===== config.mk =====
export PLATFORM = asap7
export DESIGN_NAME = sdram_arb2_flat
export DESIGN_NICKNAME = d
export VERILOG_FILES = /design/src/rtl/sdram_arb2_if.sv /design/src/rtl/sdram_arb2.sv /design/src/flat_wrapper.sv
export SDC_FILE = /design/constraint.sdc
export NUM_CORES = 1
export LEC_CHECK = 0
export ABC_AREA = 1
export BUFFER_PORTS_ARGS = -buffer_cell BUFx2_ASAP7_75t_R
export CAP_MARGIN = 20
export CORE_UTILIZATION = 43
export CORNER = BC
export CTS_BUF_LIST = BUFx4_ASAP7_75t_R BUFx8_ASAP7_75t_R
export CTS_CLUSTER_DIAMETER = 30
export DETAILED_ROUTE_END_ITERATION = 12
export GPL_ROUTABILITY_DRIVEN = 0
export MAX_ROUTING_LAYER = M5
export PLACE_DENSITY = 0.83
export SKIP_CTS_REPAIR_TIMING = 1
export SYNTH_ARGS = -nofsm -noshare
export SYNTH_HDL_FRONTEND = slang
export SYNTH_SLANG_ARGS = --single-unit
export TNS_END_PERCENT = 30

===== constraint.sdc =====
# times in ps, capacitances in fF
create_clock -name clk_clk -period 318 [get_ports clk_clk]
set_input_delay 31.8 -clock clk_clk [delete_from_list [all_inputs] [get_ports clk_clk]]
set_output_delay 31.8 -clock clk_clk [all_outputs]
set_load 2 [all_outputs]

===== src/rtl/sdram_arb2_if.sv =====
// Bus bundle between two requesters, the arbiter and the SDRAM controller slave.
// The slave modport is the arbiter's view; the master modport is the surrounding system.
// Requester ports use Avalon-MM naming: waitrequest stalls the command, readdatavalid marks data.
interface sdram_arb2_if #(
  parameter int ADDR_W = 24,
  parameter int DATA_W = 16
);
  logic [ADDR_W-1:0]   s0_address,   s1_address;
  logic                s0_read,      s1_read;
  logic                s0_write,     s1_write;
  logic [DATA_W-1:0]   s0_writedata, s1_writedata;
  logic [DATA_W/8-1:0] s0_byteenable, s1_byteenable;
  logic                s0_waitrequest, s1_waitrequest;
  logic [DATA_W-1:0]   s0_readdata,  s1_readdata;
  logic                s0_readdatavalid, s1_readdatavalid;

  logic [ADDR_W-1:0]   m_address;
  logic                m_read, m_write;
  logic [DATA_W-1:0]   m_writedata;
  logic [DATA_W/8-1:0] m_byteenable;
  logic                m_waitrequest;
  logic [DATA_W-1:0]   m_readdata;
  logic                m_readdatavalid;

  modport slave (
    input  s0_address, s0_read, s0_write, s0_writedata, s0_byteenable,
    input  s1_address, s1_read, s1_write, s1_writedata, s1_byteenable,
    output s0_waitrequest, s0_readdata, s0_readdatavalid,
    output s1_waitrequest, s1_readdata, s1_readdatavalid,
    output m_address, m_read, m_write, m_writedata, m_byteenable,
    input  m_waitrequest, m_readdata, m_readdatavalid
  );

  modport master (
    output s0_address, s0_read, s0_write, s0_writedata, s0_byteenable,
    output s1_address, s1_read, s1_write, s1_writedata, s1_byteenable,
    input  s0_waitrequest, s0_readdata, s0_readdatavalid,
    input  s1_waitrequest, s1_readdata, s1_readdatavalid,
    input  m_address, m_read, m_write, m_writedata, m_byteenable,
    output m_waitrequest, m_readdata, m_readdatavalid
  );
endinterface


===== src/rtl/sdram_arb2.sv =====
// Two-requester round-robin arbiter in front of a pipelined SDRAM controller slave.
// Latency: command passes combinationally once granted (grant takes one cycle from IDLE); read data zero added latency.
// Backpressure: m_waitrequest and a full read-tag FIFO both hold the owner via its waitrequest.
module sdram_arb2 #(
  parameter int ADDR_W   = 24,
  parameter int DATA_W   = 16,
  parameter int MAX_PEND = 8
) (
  input  logic                       clk_clk,
  input  logic                       reset_reset,
  sdram_arb2_if.slave                bus,
  output logic [$clog2(MAX_PEND):0]  pend_count,
  output logic                       err_underflow
);
  localparam int PW = $clog2(MAX_PEND);
  localparam int CW = PW + 1;

  typedef enum logic [1:0] {IDLE, OWN0, OWN1} state_t;

  state_t          state;
  logic            last_served;
  logic [MAX_PEND-1:0] tag_mem;
  logic [PW-1:0]   wr_ptr, rd_ptr;
  logic [CW-1:0]   count;

  logic req0, req1, own_sel, own_active;
  logic sel_read, sel_write;
  logic fifo_full, fifo_empty, pop, push, accept, head;

  assign req0       = bus.s0_read | bus.s0_write;
  assign req1       = bus.s1_read | bus.s1_write;
  assign own_active = (state != IDLE);
  assign own_sel    = (state == OWN1);

  assign sel_read   = own_sel ? bus.s1_read  : bus.s0_read;
  assign sel_write  = own_sel ? bus.s1_write : bus.s0_write;

  assign fifo_empty = (count == '0);
  assign fifo_full  = (count == CW'(MAX_PEND));
  assign pop        = bus.m_readdatavalid & ~fifo_empty;
  assign head       = tag_mem[rd_ptr];

  // Command mux: the owner's bus goes straight through; strobes are gated
  // so nothing reaches the controller while idle. A pop in the same cycle
  // frees a slot, so a full FIFO only stalls reads when nothing is returning.
  always_comb begin
    bus.m_address    = own_sel ? bus.s1_address    : bus.s0_address;
    bus.m_writedata  = own_sel ? bus.s1_writedata  : bus.s0_writedata;
    bus.m_byteenable = own_sel ? bus.s1_byteenable : bus.s0_byteenable;
    bus.m_write      = own_active & sel_write;
    bus.m_read       = own_active & sel_read & ~sel_write & ~(fifo_full & ~pop);
  end

  assign accept = (bus.m_read | bus.m_write) & ~bus.m_waitrequest;
  assign push   = accept & bus.m_read;

  assign bus.s0_waitrequest = ~(accept & (state == OWN0));
  assign bus.s1_waitrequest = ~(accept & (state == OWN1));

  // Read data is broadcast; only the valid strobe follows the head tag.
  assign bus.s0_readdata      = bus.m_readdata;
  assign bus.s1_readdata      = bus.m_readdata;
  assign bus.s0_readdatavalid = pop & ~head;
  assign bus.s1_readdatavalid = pop &  head;

  assign pend_count = count;

  // Grant FSM: round-robin on ties, hand over directly on acceptance,
  // drop back to IDLE if the owner withdraws its strobe.
  always_ff @(posedge clk_clk) begin
    if (reset_reset) begin
      state       <= IDLE;
      last_served <= 1'b1;
    end else begin
      case (state)
        IDLE: begin
          if (req0 && req1) state <= last_served ? OWN0 : OWN1;
          else if (req0)    state <= OWN0;
          else if (req1)    state <= OWN1;
        end
        OWN0: begin
          if (accept) begin
            last_served <= 1'b0;
            state       <= req1 ? OWN1 : IDLE;
          end else if (!req0) begin
            state <= IDLE;
          end
        end
        OWN1: begin
          if (accept) begin
            last_served <= 1'b1;
            state       <= req0 ? OWN0 : IDLE;
          end else if (!req1) begin
            state <= IDLE;
          end
        end
        default: state <= IDLE;
      endcase
    end
  end

  // Tag FIFO of owner ids for outstanding reads, plus the sticky underflow flag.
  always_ff @(posedge clk_clk) begin
    if (reset_reset) begin
      wr_ptr        <= '0;
      rd_ptr        <= '0;
      count         <= '0;
      err_underflow <= 1'b0;
    end else begin
      if (push) begin
        tag_mem[wr_ptr] <= own_sel;
        wr_ptr          <= wr_ptr + PW'(1);
      end
      if (pop) rd_ptr <= rd_ptr + PW'(1);
      case ({push, pop})
        2'b10:   count <= count + CW'(1);
        2'b01:   count <= count - CW'(1);
        default: count <= count;
      endcase
      if (bus.m_readdatavalid && fifo_empty) err_underflow <= 1'b1;
    end
  end
endmodule


===== src/flat_wrapper.sv =====
// flat-port wrapper written by rule: the top's interface ports become plain ports
module sdram_arb2_flat 
#(
  parameter int ADDR_W   = 24,
  parameter int DATA_W   = 16,
  parameter int MAX_PEND = 8
)
  (clk_clk, reset_reset, pend_count, err_underflow, bus_s0_address, bus_s0_read, bus_s0_write, bus_s0_writedata, bus_s0_byteenable, bus_s1_address, bus_s1_read, bus_s1_write, bus_s1_writedata, bus_s1_byteenable, bus_s0_waitrequest, bus_s0_readdata, bus_s0_readdatavalid, bus_s1_waitrequest, bus_s1_readdata, bus_s1_readdatavalid, bus_m_address, bus_m_read, bus_m_write, bus_m_writedata, bus_m_byteenable, bus_m_waitrequest, bus_m_readdata, bus_m_readdatavalid);
  sdram_arb2_if #(.ADDR_W(ADDR_W), .DATA_W(DATA_W)) bus_i ();
  input  logic clk_clk;
  input  logic reset_reset;
  output logic [$clog2(MAX_PEND):0] pend_count;
  output logic err_underflow;
  input wire logic [$bits(bus_i.s0_address)-1:0] bus_s0_address;
  input wire logic [$bits(bus_i.s0_read)-1:0] bus_s0_read;
  input wire logic [$bits(bus_i.s0_write)-1:0] bus_s0_write;
  input wire logic [$bits(bus_i.s0_writedata)-1:0] bus_s0_writedata;
  input wire logic [$bits(bus_i.s0_byteenable)-1:0] bus_s0_byteenable;
  input wire logic [$bits(bus_i.s1_address)-1:0] bus_s1_address;
  input wire logic [$bits(bus_i.s1_read)-1:0] bus_s1_read;
  input wire logic [$bits(bus_i.s1_write)-1:0] bus_s1_write;
  input wire logic [$bits(bus_i.s1_writedata)-1:0] bus_s1_writedata;
  input wire logic [$bits(bus_i.s1_byteenable)-1:0] bus_s1_byteenable;
  output wire logic [$bits(bus_i.s0_waitrequest)-1:0] bus_s0_waitrequest;
  output wire logic [$bits(bus_i.s0_readdata)-1:0] bus_s0_readdata;
  output wire logic [$bits(bus_i.s0_readdatavalid)-1:0] bus_s0_readdatavalid;
  output wire logic [$bits(bus_i.s1_waitrequest)-1:0] bus_s1_waitrequest;
  output wire logic [$bits(bus_i.s1_readdata)-1:0] bus_s1_readdata;
  output wire logic [$bits(bus_i.s1_readdatavalid)-1:0] bus_s1_readdatavalid;
  output wire logic [$bits(bus_i.m_address)-1:0] bus_m_address;
  output wire logic [$bits(bus_i.m_read)-1:0] bus_m_read;
  output wire logic [$bits(bus_i.m_write)-1:0] bus_m_write;
  output wire logic [$bits(bus_i.m_writedata)-1:0] bus_m_writedata;
  output wire logic [$bits(bus_i.m_byteenable)-1:0] bus_m_byteenable;
  input wire logic [$bits(bus_i.m_waitrequest)-1:0] bus_m_waitrequest;
  input wire logic [$bits(bus_i.m_readdata)-1:0] bus_m_readdata;
  input wire logic [$bits(bus_i.m_readdatavalid)-1:0] bus_m_readdatavalid;
  assign bus_i.s0_address = bus_s0_address;
  assign bus_i.s0_read = bus_s0_read;
  assign bus_i.s0_write = bus_s0_write;
  assign bus_i.s0_writedata = bus_s0_writedata;
  assign bus_i.s0_byteenable = bus_s0_byteenable;
  assign bus_i.s1_address = bus_s1_address;
  assign bus_i.s1_read = bus_s1_read;
  assign bus_i.s1_write = bus_s1_write;
  assign bus_i.s1_writedata = bus_s1_writedata;
  assign bus_i.s1_byteenable = bus_s1_byteenable;
  assign bus_s0_waitrequest = bus_i.s0_waitrequest;
  assign bus_s0_readdata = bus_i.s0_readdata;
  assign bus_s0_readdatavalid = bus_i.s0_readdatavalid;
  assign bus_s1_waitrequest = bus_i.s1_waitrequest;
  assign bus_s1_readdata = bus_i.s1_readdata;
  assign bus_s1_readdatavalid = bus_i.s1_readdatavalid;
  assign bus_m_address = bus_i.m_address;
  assign bus_m_read = bus_i.m_read;
  assign bus_m_write = bus_i.m_write;
  assign bus_m_writedata = bus_i.m_writedata;
  assign bus_m_byteenable = bus_i.m_byteenable;
  assign bus_i.m_waitrequest = bus_m_waitrequest;
  assign bus_i.m_readdata = bus_m_readdata;
  assign bus_i.m_readdatavalid = bus_m_readdatavalid;
  sdram_arb2 #(.ADDR_W(ADDR_W), .DATA_W(DATA_W), .MAX_PEND(MAX_PEND)) u_core (.clk_clk(clk_clk), .reset_reset(reset_reset), .bus(bus_i), .pend_count(pend_count), .err_underflow(err_underflow));
endmodule

===== asap7_excerpts/config.mk =====
# Excerpt of asap7/config.mk
# The design's config.mk overrides what is set with ?=.
export DONT_USE_CELLS          = *x1p*_ASAP7* *xp*_ASAP7*
export DONT_USE_CELLS          += SDF* ICG*
export PLACE_DENSITY ?= 0.60
export MIN_ROUTING_LAYER       ?= M2
export MIN_CLK_ROUTING_LAYER   ?= M4
export MAX_ROUTING_LAYER       ?= M7

===== asap7_excerpts/tech.lef =====
# Excerpt of asap7/lef/asap7_tech_1x_201209.lef
LAYER M2
  TYPE ROUTING ;
  DIRECTION HORIZONTAL ;
  WIDTH 0.018 ;
  PITCH 0.045 0.036 ;
END M2
LAYER M3
  TYPE ROUTING ;
  DIRECTION VERTICAL ;
  PITCH 0.036 ;
  WIDTH 0.018 ;
END M3
LAYER M4
  TYPE ROUTING ;
  DIRECTION HORIZONTAL ;
  PITCH 0.048 ;
  WIDTH 0.024 ;
END M4
LAYER M5
  TYPE ROUTING ;
  DIRECTION VERTICAL ;
  PITCH 0.048 ;
  WIDTH 0.024 ;
END M5
LAYER M6
  TYPE ROUTING ;
  DIRECTION HORIZONTAL ;
  PITCH 0.064 ;
  WIDTH 0.032 ;
END M6
LAYER M7
  TYPE ROUTING ;
  DIRECTION VERTICAL ;
  PITCH 0.064 ;
  WIDTH 0.032 ;
  TYPE ROUTING ;
  DIRECTION VERTICAL ;
END M7
# Excerpt of asap7/lef/asap7sc7p5t_28_R_1x_220121a.lef
SITE asap7sc7p5t
  CLASS CORE ;
  SIZE 0.054 BY 0.270 ;
END asap7sc7p5t

===== asap7_excerpts/setRC.tcl =====
# Excerpt of asap7/setRC.tcl
# Resistance in kohm and capacitance in fF, per um of wire. Final timing uses extracted values instead.
set_layer_rc -layer M2 -resistance 4.62311E-02 -capacitance 1.84542E-01
set_layer_rc -layer M3 -resistance 3.63251E-02 -capacitance 1.53955E-01
set_layer_rc -layer M4 -resistance 2.03083E-02 -capacitance 1.89434E-01
set_layer_rc -layer M5 -resistance 1.93005E-02 -capacitance 1.71593E-01
set_layer_rc -layer M6 -resistance 1.18619E-02 -capacitance 1.76146E-01
set_layer_rc -layer M7 -resistance 1.25311E-02 -capacitance 1.47030E-01
set_wire_rc -signal -resistance 3.23151E-02 -capacitance 1.73323E-01
set_wire_rc -clock -resistance 5.13971E-02 -capacitance 1.44549E-01

===== asap7_excerpts/cells.lib =====
/* Parts of the Liberty data used for synthesis and timing (excerpt, values as in the source).
   Cells: for some kinds of gate, the type with the most instances after synthesis of run 1. Some
   cells of the worst setup path after layout of run 1 are included. Delay tables are given for some
   arcs of that path. Further tables are examples, with their first few index points only. Units and
   nominal conditions, the same in each file, are given once. Everything else is left out. */
/* asap7/lib/NLDM/asap7sc7p5t_AO_RVT_FF_nldm_211120.lib.gz */
library (asap7sc7p5t_AO_RVT_FF_nldm_211120) {
  delay_model : table_lookup;
  capacitive_load_unit (1,ff);
  leakage_power_unit : "1pW";
  time_unit : "1ps";
  voltage_unit : "1V";
  input_threshold_pct_fall : 50;
  input_threshold_pct_rise : 50;
  nom_temperature : 0;
  nom_voltage : 0.77;
  output_threshold_pct_fall : 50;
  output_threshold_pct_rise : 50;
  slew_lower_threshold_pct_fall : 10;
  slew_lower_threshold_pct_rise : 10;
  slew_upper_threshold_pct_fall : 90;
  slew_upper_threshold_pct_rise : 90;
  operating_conditions (PVT_0P77V_0C) {
    process : 1;
    temperature : 0;
    voltage : 0.77;
  }
  power_lut_template (power_template_7x7_x1) {
    variable_1 : input_transition_time;
    variable_2 : total_output_net_capacitance;
  }
  cell (AO21x1_ASAP7_75t_R) {
    area : 0.08748;
    leakage_power () {
      value : 82.0151;
    }
    pin (Y) {
      direction : output;
      function : "(A1 * A2) + (B)";
      internal_power () {
        related_pin : "B";
        when : "(!A1 * !A2)";
        rise_power (power_template_7x7_x1) {
          index_1 ("5, 10, 20");
          index_2 ("0.72, 1.44");
          values ( \
            "0.124563, 0.130423", \
            "0.118582, 0.123404", \
            "0.11508, 0.119451" \
          );
        }
      }
    }
    pin (A1) {
      direction : input;
      capacitance : 0.620008;
    }
    pin (A2) {
      direction : input;
      capacitance : 0.634173;
    }
    pin (B) {
      direction : input;
      capacitance : 0.634463;
    }
  }
}
/* asap7/lib/NLDM/asap7sc7p5t_INVBUF_RVT_FF_nldm_220122.lib.gz */
library (asap7sc7p5t_INVBUF_RVT_FF_nldm_211120) {
  cell (BUFx2_ASAP7_75t_R) {
    area : 0.0729;
    leakage_power () {
      value : 86.9786;
    }
    pin (Y) {
      direction : output;
      function : "A";
    }
    pin (A) {
      direction : input;
      capacitance : 0.577042;
    }
  }
}
/* asap7/lib/NLDM/asap7sc7p5t_SIMPLE_RVT_FF_nldm_211120.lib.gz */
library (asap7sc7p5t_SIMPLE_RVT_FF_nldm_250407) {
  lu_table_template (delay_template_7x7) {
    variable_1 : input_net_transition;
    variable_2 : total_output_net_capacitance;
  }
  power_lut_template (power_template_7x7) {
    variable_1 : input_transition_time;
    variable_2 : total_output_net_capacitance;
  }
  cell (AND2x2_ASAP7_75t_R) {
    area : 0.08748;
    pin (Y) {
      direction : output;
      function : "(A * B)";
      timing () {
        related_pin : "B";
        timing_sense : positive_unate;
        timing_type : combinational;
        cell_rise (delay_template_7x7) {
          index_1 ("5, 10, 20, 40, 80, 160, 320");
          index_2 ("1.44, 2.88, 5.76, 11.52, 23.04, 46.08, 92.16");
          values ( \
            "14.5526, 17.064, 21.3821, 29.3052, 44.6323, 75.0805, 135.871", \
            "16.0074, 18.5079, 22.8394, 30.7643, 46.0984, 76.553, 137.348", \
            "18.674, 21.1732, 25.5252, 33.439, 48.7714, 79.2408, 140.036", \
            "22.2, 24.7497, 29.1523, 37.1895, 52.5519, 83.0027, 143.811", \
            "26.787, 29.3834, 33.8191, 41.8233, 57.2419, 87.7866, 148.593", \
            "32.2677, 35.0826, 39.6322, 47.6557, 62.9111, 93.4601, 154.605", \
            "38.3376, 41.5458, 46.4652, 54.6509, 69.957, 100.328, 161.188" \
          );
        }
      }
    }
    pin (A) {
      direction : input;
      capacitance : 0.565527;
    }
    pin (B) {
      direction : input;
      capacitance : 0.577011;
    }
  }
  cell (AND3x1_ASAP7_75t_R) {
    area : 0.08748;
    cell_leakage_power : 64.4823;
    leakage_power () {
      value : 64.4823;
    }
    pin (Y) {
      direction : output;
      function : "(A * B * C)";
      internal_power () {
        related_pin : "C";
        rise_power (power_template_7x7) {
          index_1 ("5, 10, 20");
          index_2 ("0.72, 1.44, 2.88");
          values ( \
            "0.362125, 0.371959, 0.383826", \
            "0.351447, 0.361175, 0.373079", \
            "0.34154, 0.347904, 0.358508" \
          );
        }
      }
    }
    pin (A) {
      direction : input;
      capacitance : 0.653322;
    }
    pin (B) {
      direction : input;
      capacitance : 0.612447;
    }
    pin (C) {
      direction : input;
      capacitance : 0.645417;
    }
  }
}
/* asap7/lib/NLDM/asap7sc7p5t_SEQ_RVT_FF_nldm_220123.lib */
library (asap7sc7p5t_SEQ_RVT_FF_nldm_220123) {
  lu_table_template (delay_template_7x7) {
    variable_1 : input_net_transition;
    variable_2 : total_output_net_capacitance;
  }
  cell (DFFHQNx1_ASAP7_75t_R) {
    area : 0.2916;
    pin (QN) {
      direction : output;
      function : "IQN";
      timing () {
        related_pin : "CLK";
        timing_sense : non_unate;
        timing_type : rising_edge;
        cell_fall (delay_template_7x7) {
          index_1 ("5, 10, 20, 40, 80, 160, 320");
          index_2 ("0.72, 1.44, 2.88, 5.76, 11.52, 23.04, 46.08");
          values ( \
            "32.221, 35.789, 41.5655, 50.4255, 65.2031, 92.4605, 145.878", \
            "33.746, 37.3171, 43.095, 51.954, 66.7169, 93.9906, 147.409", \
            "36.461, 40.0331, 45.8049, 54.6668, 69.46, 96.7046, 150.123", \
            "40.3932, 43.9543, 49.7248, 58.5865, 73.3693, 100.627, 154.045", \
            "45.564, 49.1282, 54.8955, 63.7651, 78.5317, 105.809, 159.231", \
            "52.3004, 55.8437, 61.6145, 70.4879, 85.2735, 112.537, 165.966", \
            "60.604, 64.1543, 69.9242, 78.7897, 93.5819, 120.861, 174.31" \
          );
        }
      }
    }
    pin (CLK) {
      direction : input;
      capacitance : 0.52201;
    }
    pin (D) {
      direction : input;
      capacitance : 0.62135;
    }
    ff (IQN,IQNN) {
      clocked_on : "CLK";
      next_state : "!D";
    }
  }
}

# Cells and area after synthesis of run 1, for the excerpt's cell types
synth_cell_usage:
  columns: ["lib_cell", "n", "total_area_um2"]
  rows:
  - ["AO21x1", 54, 4.724]
  - ["AND3x1", 49, 4.287]
  - ["BUFx2", 47, 3.426]
  - ["DFFHQNx1", 22, 6.415]
  - ["AND2x2", 7, 0.612]
  - ["other types (21)", 131, 12.072]
  - ["all cells", 310, 31.537]

# Cell delays on the worst setup path of the routed design of run 1
# Loads are pin plus wire capacitance. Wire resistance can move a delay away from a plain table lookup.
layout_path_start:
  path_kind: "register -> output"
  launch_clk_at_ps: 38.9
layout_path_arcs:
  columns: ["lib_cell", "arc", "edges", "wire_delay_in_ps", "input_transition_ps", "load_cap_fF", "arc_delay_ps"]
  rows:
  - ["DFFHQNx1", "CLK to QN", "rise to fall", 0.0, 18.4, 3.55, 47.3]
  - ["BUFx3", "A to Y", "fall to fall", 0.2, 28.7, 32.09, 38.7]
  - ["AND2x2", "A to Y", "fall to fall", 0.8, 63.8, 1.90, 30.3]
  - ["INVx1", "A to Y", "fall to rise", 0.1, 10.2, 0.59, 6.3]
  - ["AND2x2", "B to Y", "rise to rise", 0.0, 6.8, 1.99, 16.0]
  - ["NAND2x1", "B to Y", "rise to fall", 0.1, 10.6, 4.96, 15.1]
  - ["NAND2x1", "B to Y", "fall to rise", 0.8, 28.7, 0.66, 11.2]
  - ["AND2x2", "A to Y", "rise to rise", 0.1, 13.7, 1.38, 16.1]
  - ["INVx2", "A to Y", "rise to fall", 0.1, 8.9, 1.96, 6.0]
  - ["BUFx2", "A to Y", "fall to fall", 0.3, 7.4, 2.13, 15.2]
layout_path_end:
  arrival_time_ps: 243.6
  required_ps: 286.2
  path_slack_ps: 42.6

==> results of run 1 <==
==> critical path, stage by stage (launching register included) <==
cell and delay [ps]:
DFFHQNx1 47, BUFx3 39, AND2x2 30, INVx1 6, AND2x2 16, NAND2x1 15, NAND2x1 11, AND2x2 16
INVx2 6, BUFx2 15
==> metrics by stage <==
step	power [W]	util, %	cells	setup WS [ps]
after floorplan	0.000417	-	310	76.2
after global placement	0.000478	56.7	470	74.6
after detailed placement	0.000481	56.7	470	71.6
after CTS	0.000548	57.3	474	40.4
after global routing	0.000566	57.3	474	33.1
final	0.000546	57.3	474	42.6
==> metal layers <==
layer	up-vias	routed length, um	GRT usage, %
M1	1203	-	-
M2	1441	271	17.6
M3	218	342	16.4
M4	119	119	3.10
M5	0	75	3.88
M6	0	0	-
M7	-	0	-
==> logic make-up after synthesis <==
group,after synthesis,share of synthesized area [%]
buf+inv,84,16.6
simple gates,118,35.8
xor+xnor,1,0.509
compound gates,84,26.2
flops,22,20.3
fa+ha+maj,1,0.647
==> power by group through the flow <==
stage / registers, W / clock network [W] / logic [W]
2_1_floorplan: 0.000158 / 0 / 0.000259
3_3_place_gp: 0.000161 / 0 / 0.000317
3_5_place_dp: 0.000161 / 0 / 0.000320
4_1_cts: 0.000157 / 0.0000700 / 0.000321
5_1_grt: 0.000158 / 0.0000724 / 0.000335
6_report: 0.000156 / 0.0000695 / 0.000320
==> cells in the mapped netlist <==
cell type  instances  area, um^2
BUFx2             47        3.43
AO221x1            2       0.292
XOR2x2             1       0.160
NAND2x1           28        2.45
DFFHQNx1          22        6.42
BUFx3              1      0.0875
AND3x4             1       0.204
AOI21x1           13        1.52
FAx1               1       0.204
OA21x2             4       0.408
INVx2              2       0.117
OA211x2            1       0.117
INVx1             32        1.40
AND2x2             7       0.612
OR4x1              7       0.714
AO22x1             2       0.262
NOR2x1            16        1.40
AND3x1            49        4.29
NOR2x2             3       0.437
OAI21x1            8       0.933
INVx3              1      0.0729
NOR3x2             1       0.292
NAND2x2            5       0.729
AO21x1            54        4.72
BUFx4f             1       0.117
NAND3x1            1       0.160
==> state kept, by name, summed over array words and instances (netlist names) <==
name	cells
u_core.err_underflow	1
u_core.last_served	1
u_core.rd_ptr	3
u_core.wr_ptr	3
u_core.pend_count	4
u_core.state	2
u_core.tag_mem	8
==> cell type report <==
| class | instances | area share [%] |
|---|---|---|
| Multi-Input combinational cell | 204 | 48.6 |
| Timing Repair Buffer | 147 | 26.3 |
| Inverter | 35 | 3.88 |
| Clock buffer | 4 | 1.17 |
| Tap cell | 62 | 4.41 |
| Sequential cell | 22 | 15.7 |
==> final timing paths <==
kind         depth (start not counted)              endpoint            startpoint
max                                  9    bus_s1_waitrequest       u_core.state[0]
min                                  2       u_core.state[0]           reset_reset
max reg2reg                         11  u_core.pend_count[2]  u_core.pend_count[2]
min reg2reg                          2     u_core.tag_mem[4]     u_core.tag_mem[4]
==> cells in the final DEF (no fill, tap or decap) <==
cell type,Yosys,routed
AO21x1,54,54
FAx1,1,1
AO22x1,2,2
INVx1,32,32
OAI21x1,8,8
NAND2x2,5,5
XOR2x2,1,1
DFFHQNx1,22,22
NAND3x1,1,1
OA211x2,1,1
NOR2x2,3,3
AND2x2,7,7
BUFx2,47,144
AND3x1,49,49
BUFx3,1,3
OA21x2,4,4
NOR3x2,1,1
INVx3,1,1
INVx2,2,2
AOI21x1,13,13
NOR2x1,16,16
AO221x1,2,2
AND3x4,1,1
BUFx4,0,3
OR4x1,7,7
NAND2x1,28,28
BUFx8,0,1
==> impl_metrics.toml, run 1 <==
[cts]
cts_root_buffer = "BUFx4"
cts.sinks = 22
clock_latency_ps = 40
htreeDepth = 1
cts_tree = "built"
clk_transition_reported_paths_ps = 18
cts_buffers = 3
clock_path_buffers = 2

[timing]
holdWs_ps = 8.16
fin_crit_ps = 275
slew_headroom_pct = 68.4
rsz0062_at_grt = "false"
final.setup.tns_ps = 0
worstMarginPinSlew_ps = 101
skew_ps = 2.71
fmax_ghz = 3.63
finalCritPeriodShare_pct = 86.6
final_hold_viol_count = 0
drv_slew = 0
setup_viol = 0

[synth]
ys_ff_latch = 22
ys_seq_area_share_pct = 20.3
synth_area_per_cell_um2 = 0.102
yosysWarnings = 1
synth_nets = 419
syn_area_um2 = 31.5
yosysUniqueCellTypes = 26
synthCells = 310

[route]
drt_wl_total_um = 807
antenna_left = 0
dr.pass1.iters = 4
dr_total_vias = 2981
initialDrtViolationCount = 92
wl_per_cell_um = 1.70
drc = 0
viasPerCell = 6.29

[place]
hpwlAfterDp_um = 674
numPortBuffers = 144
place_area_um2 = 40.5

[floorplanning]
die_y_um = 10.6
ios = 193
num_rows = 31
initial_core_util_pct = 44.2
die_area_um2 = 112
core_area_um2 = 71.4
die_w_um = 10.6

[power]
comb_power_share_pct = 58.6
p_seq_share_pct = 28.7
p_sw_share_pct = 42.4
p_per_area_nw_per_um2 = 13300
switching_power_w = 0.000231
leakagePower_nw = 24.5
max-vdd-ir-drop_mv = 3.02
pwr-share-clk_pct = 12.7
p_int_w = 0.000314

[worst_setup_path]
crit_arrival_ps = 244
worst_ep_required_time_ps = 286
cp-start-kind = "flop"
crit_type = "flop to output port"
end_kind = "output port"
reg2reg_slack_ps = 73
cp_max_fo = 44

[grt]
grt_pass1_wl_mm = 1.24
grt_use_total_pct = 10.9
grt_pass1_vias = 2827
grt_max_degree = 51
overflow = 0

[cells_and_area]
regArea_um2 = 6.42
fin_nets = 522
fillers = 390
multi_input_area_um2 = 19.9
final_area_um2 = 41.0
diodes = 0
drive_above_1_share_pct = 43.0
area_growth_syn_to_layout_pct = 29.9

[run_status]
status = "completed"

[job]
cap_violations = 0

[min_path]
hp-class = "primary input to flop"
Note: power is estimated with default switching activity, not from simulation.
==> run 2, diff against run 1 <==
--- a/config.mk
+++ b/config.mk
@@ -6,7 +6,7 @@
 export NUM_CORES = 1
 export LEC_CHECK = 0
 export ABC_AREA = 1
-export BUFFER_PORTS_ARGS = -buffer_cell BUFx2_ASAP7_75t_R
+export BUFFER_PORTS_ARGS = -buffer_cell BUFx4_ASAP7_75t_R
 export CAP_MARGIN = 20
 export CORE_UTILIZATION = 43
 export CORNER = BC
@@ -16,6 +16,8 @@
 export GPL_ROUTABILITY_DRIVEN = 0
 export MAX_ROUTING_LAYER = M5
 export PLACE_DENSITY = 0.83
+export RECOVER_POWER = 100
+export REMOVE_ABC_BUFFERS = 1
 export SKIP_CTS_REPAIR_TIMING = 1
 export SYNTH_ARGS = -nofsm -noshare
 export SYNTH_HDL_FRONTEND = slang
==> impl_metrics.toml, run 2 (same netlist as run 1, synthesis figures left out) <==
[timing]
fin_crit_ps = 293
drv_slew = 0
fmax_ghz = 3.41
final_hold_viol_count = 0
rsz0062_at_grt = "false"
skew_ps = 2.44
finalCritPeriodShare_pct = 92.1
setup_viol = 0
holdWs_ps = 8.12
slew_headroom_pct = 63.9
worstMarginPinSlew_ps = 116

[route]
drc = 0
dr_total_vias = 3121
dr.pass1.iters = 4
viasPerCell = 6.58
wl_per_cell_um = 2.00
antenna_left = 0
drt_wl_total_um = 949
initialDrtViolationCount = 69

[grt]
grt_use_total_pct = 13.0
grt_pass1_vias = 3018
grt_max_degree = 51
overflow = 0
grt_pass1_wl_mm = 1.44

[cts]
cts.sinks = 22
clock_latency_ps = 40
cts_tree = "built"
clock_path_buffers = 2
cts_root_buffer = "BUFx4"
cts_buffers = 3
clk_transition_reported_paths_ps = 20
htreeDepth = 1

[run_status]
status = "completed"

[floorplanning]
die_y_um = 10.6
num_rows = 31
initial_core_util_pct = 44.2
die_area_um2 = 112
die_w_um = 10.6
ios = 193
core_area_um2 = 71.4

[cells_and_area]
drive_above_1_share_pct = 41.3
fillers = 409
fin_nets = 522
largest_reg_flops = 8
instances_no_fill = 474
final_area_um2 = 44.6
diodes = 0
final_common_cell = "BUFx4"
area_growth_syn_to_layout_pct = 41.4
largest-register = "u_core.tag_mem"
final_cell_mix = "147 x BUFx4, 54 x AO21x1, 49 x AND3x1"

[place]
dpl.cell_count = 470
hpwlAfterDp_um = 771
place_area_um2 = 44.7
numPortBuffers = 144

[power]
p_per_area_nw_per_um2 = 12900
max-vdd-ir-drop_mv = 3.14
leakagePower_nw = 28.7

[worst_setup_path]
cp_max_fo = 44
ff2ff_path_depth = 11
reg2reg_slack_ps = 63
crit_start = "u_core.state[0]"
crit_end = "bus_s1_waitrequest"
cp-start-kind = "flop"
crit_type = "flop to output port"
end_kind = "output port"
crit_arrival_ps = 261
timing.rr.end = "u_core.pend_count[2]"
r2r_start = "u_core.pend_count[2]"
worst_ep_required_time_ps = 286

[min_path]
hp-class = "primary input to flop"
min_from = "reset_reset"

[job]
cap_violations = 0
==> run 2: final cells by class <==
| type | instances | area [um^2] | share of cell area (%) |
|---|---|---|---|
| Sequential cell | 22 | 6.42 | 14.4 |
| Clock buffer | 3 | 0.306 | 0.686 |
| Timing Repair Buffer | 147 | 14.9 | 33.5 |
| Multi-Input combinational cell | 204 | 19.5 | 43.7 |
| Tap cell | 62 | 1.81 | 4.05 |
| Clock inverter | 1 | 0.0729 | 0.163 |
| Inverter | 35 | 1.57 | 3.53 |
==> run 2: how the worst min path moves through the flow <==
stage	end	slack, ps	depth (start not counted)
after floorplan	u_core.state[0]	27	1
after global placement	u_core.tag_mem[4]	44	2
after detailed placement	u_core.tag_mem[0]	44	2
after CTS	u_core.state[1]	7	2
after global routing	u_core.state[1]	6	2
final	u_core.state[1]	8	2
==> run 2: through the flow <==
stage | power (W) | utilization [%] | setup TNS, ps | setup WS, ps
finish | 0.000573 | 62.5 | 0 | 25.0
global route | 0.000593 | 62.5 | 0 | 15.6
CTS | 0.000579 | 63.1 | 0 | 35.6
detailed placement | 0.000522 | 62.6 | 0 | 72.0
global placement | 0.000519 | 62.6 | 0 | 75.3
floorplan | 0.000392 | - | -554 | -70.1
==> run 2: critical path, cell delays in order (launching register included) <==
cell and delay, ps:
DFFHQNx1 44, BUFx2 51, AND2x2 35, INVx1 6, AND2x2 16, NAND2x1 15, NAND2x1 11, AND2x2 17
INVx2 6, BUFx4 19
==> run 2: metal layers <==
layer	track usage [%]	routed length, um	part of all wire, %	up-vias
M5	5.24	111	12	0
M4	5.84	136	14	155
M1	-	-	-	1204
M2	21.3	320	34	1521
M7	-	0	0	-
M6	-	0	0	0
M3	17.3	379	40	241
==> run 2: power by group <==
group	internal [W]	switching, W
Clock	0.0000245	0.0000361
Combinational	0.000178	0.000179
Sequential	0.000139	0.0000168
Total	0.000341	0.000232
==> run 3, diff against run 2 <==
--- a/config.mk
+++ b/config.mk
@@ -6,16 +6,16 @@
 export NUM_CORES = 1
 export LEC_CHECK = 0
 export ABC_AREA = 1
-export BUFFER_PORTS_ARGS = -buffer_cell BUFx4_ASAP7_75t_R
 export CAP_MARGIN = 20
-export CORE_UTILIZATION = 43
+export CORE_UTILIZATION = 55
 export CORNER = BC
 export CTS_BUF_LIST = BUFx4_ASAP7_75t_R BUFx8_ASAP7_75t_R
 export CTS_CLUSTER_DIAMETER = 30
 export DETAILED_ROUTE_END_ITERATION = 12
+export DONT_BUFFER_PORTS = 1
 export GPL_ROUTABILITY_DRIVEN = 0
 export MAX_ROUTING_LAYER = M5
-export PLACE_DENSITY = 0.83
+export PLACE_DENSITY = 0.72
 export RECOVER_POWER = 100
 export REMOVE_ABC_BUFFERS = 1
 export SKIP_CTS_REPAIR_TIMING = 1
==> constraint.sdc (replaced) <==
# times in ps, capacitances in fF
create_clock -name clk_clk -period 305 [get_ports clk_clk]
set_input_delay 30.5 -clock clk_clk [delete_from_list [all_inputs] [get_ports clk_clk]]
set_output_delay 30.5 -clock clk_clk [all_outputs]
set_load 2 [all_outputs]
==> impl_metrics.toml, run 3 (same netlist as run 1, synthesis figures left out) <==
[route]
viasPerCell = 7.46
initialDrtViolationCount = 61
dr.pass1.iters = 4
antenna_left = 0
wl_per_cell_um = 2.36
dr_total_vias = 2425
drt_wl_total_um = 767
drc = 0

[timing]
setup_ws_ps = 32.3
drv_slew = 0
slew_headroom_pct = 65.6
worstMarginPinSlew_ps = 110
final_hold_viol_count = 0
fmax_ghz = 3.67
rsz0062_at_grt = "false"
skew_ps = 2.88
fin_crit_ps = 273
finalCritPeriodShare_pct = 89.4
setup_viol = 0

[power]
leakagePower_nw = 17.8
max-vdd-ir-drop_mv = 2.81
power_w = 0.000498
p_per_area_nw_per_um2 = 16600

[place]
numPortBuffers = 0
dpl.cell_count = 320
place_area_um2 = 29.9
hpwlAfterDp_um = 630
dp_slack_ps = 48.4

[cells_and_area]
post-route-util_pct = 54.8
area_growth_syn_to_layout_pct = -4.95
instances_no_fill = 325
final_cell_mix = "54 x AO21x1, 50 x AND3x1, 34 x INVx1"
fin_nets = 381
largest_reg_flops = 8
final_area_um2 = 30.0
largest-register = "u_core.tag_mem"
multi_input_area_um2 = 19.5
regArea_um2 = 6.42
final_common_cell = "AO21x1"
diodes = 0
drive_above_1_share_pct = 10.7
fillers = 313

[floorplanning]
die_area_um2 = 91.6
die_w_um = 9.57
initial_core_util_pct = 57.6
core_area_um2 = 54.7
num_rows = 27
die_y_um = 9.57
ios = 193

[cts]
cts_root_buffer = "BUFx4"
cts_tree = "built"
clk_transition_reported_paths_ps = 19
clock_path_buffers = 2
clock_latency_ps = 40
cts.sinks = 22
htreeDepth = 1
cts_buffers = 3

[worst_setup_path]
cp-start-kind = "flop"
cp_max_fo = 12
worst_ep_required_time_ps = 275
end_kind = "output port"
crit_type = "flop to output port"
crit_arrival_ps = 242

[grt]
grt_max_degree = 45
grt_use_total_pct = 12.4
grt_pass1_wl_mm = 1.10
grt_pass1_vias = 2446
overflow = 0

[run_status]
status = "completed"

[job]
cap_violations = 0

[min_path]
hp-class = "primary input to flop"
[run 3: changes by cell type in the layout (fill, tap and decap cells not counted)]
cell     change
AND3x1       +1
AND3x4       -1
BUFx2        +3
BUFx4      -144
BUFx8        +1
INVx1        +1
INVx2        -1
INVx3        -1
NAND2x1      -1
NAND2x2      +1
NOR2x1       -1
NOR2x2       +1
[run 3: per-stage QoR]
stage          TNS [ps]  hold WS (ps)
6_report              0          1.83
5_1_grt               0          1.00
4_1_cts               0         -16.5
3_5_place_dp          0          27.5
3_3_place_gp          0          27.4
2_1_floorplan      -811          25.2
[run 3: cell type report]
class	instances	share of cell area, %
clock buffer	4	1.61
inverter	35	5.20
multi-input combinational	204	65.0
sequential	22	21.4
tap	54	5.25
timing repair buffer	6	1.56
[run 3: critical path: stages, from the launching register on]
cell and delay (ps):
DFFHQNx1 50, NAND2x1 42, NAND2x1 15, OAI21x1 14, NOR2x2 21, NAND2x2 22, NAND2x1 8, AND2x2 16
INVx1 13
[run 3: power by group]
part	internal (W)	switching [W]	leakage, nW
combinational	0.0000942	0.000170	14.0
clock	0.0000384	0.0000330	0.381
sequential	0.000145	0.0000175	3.35
[run 3: layer usage]
layer	routed length, um	global-route usage (%)
M6	0	-
M2	245	19.1
M7	0	-
M5	107	4.17
M4	139	8.82
M3	274	15.4
[run 3: worst paths after layout]
path,from,endpoint,slack [ps],cells after the start
worst max-delay path,u_core.state[0],bus_s1_waitrequest,32,8
worst min-delay path,bus_m_readdatavalid,u_core.err_underflow,2,2
worst max register to register,u_core.state[0],u_core.pend_count[2],44,12
worst min register to register,u_core.tag_mem[0],u_core.tag_mem[0],44,2
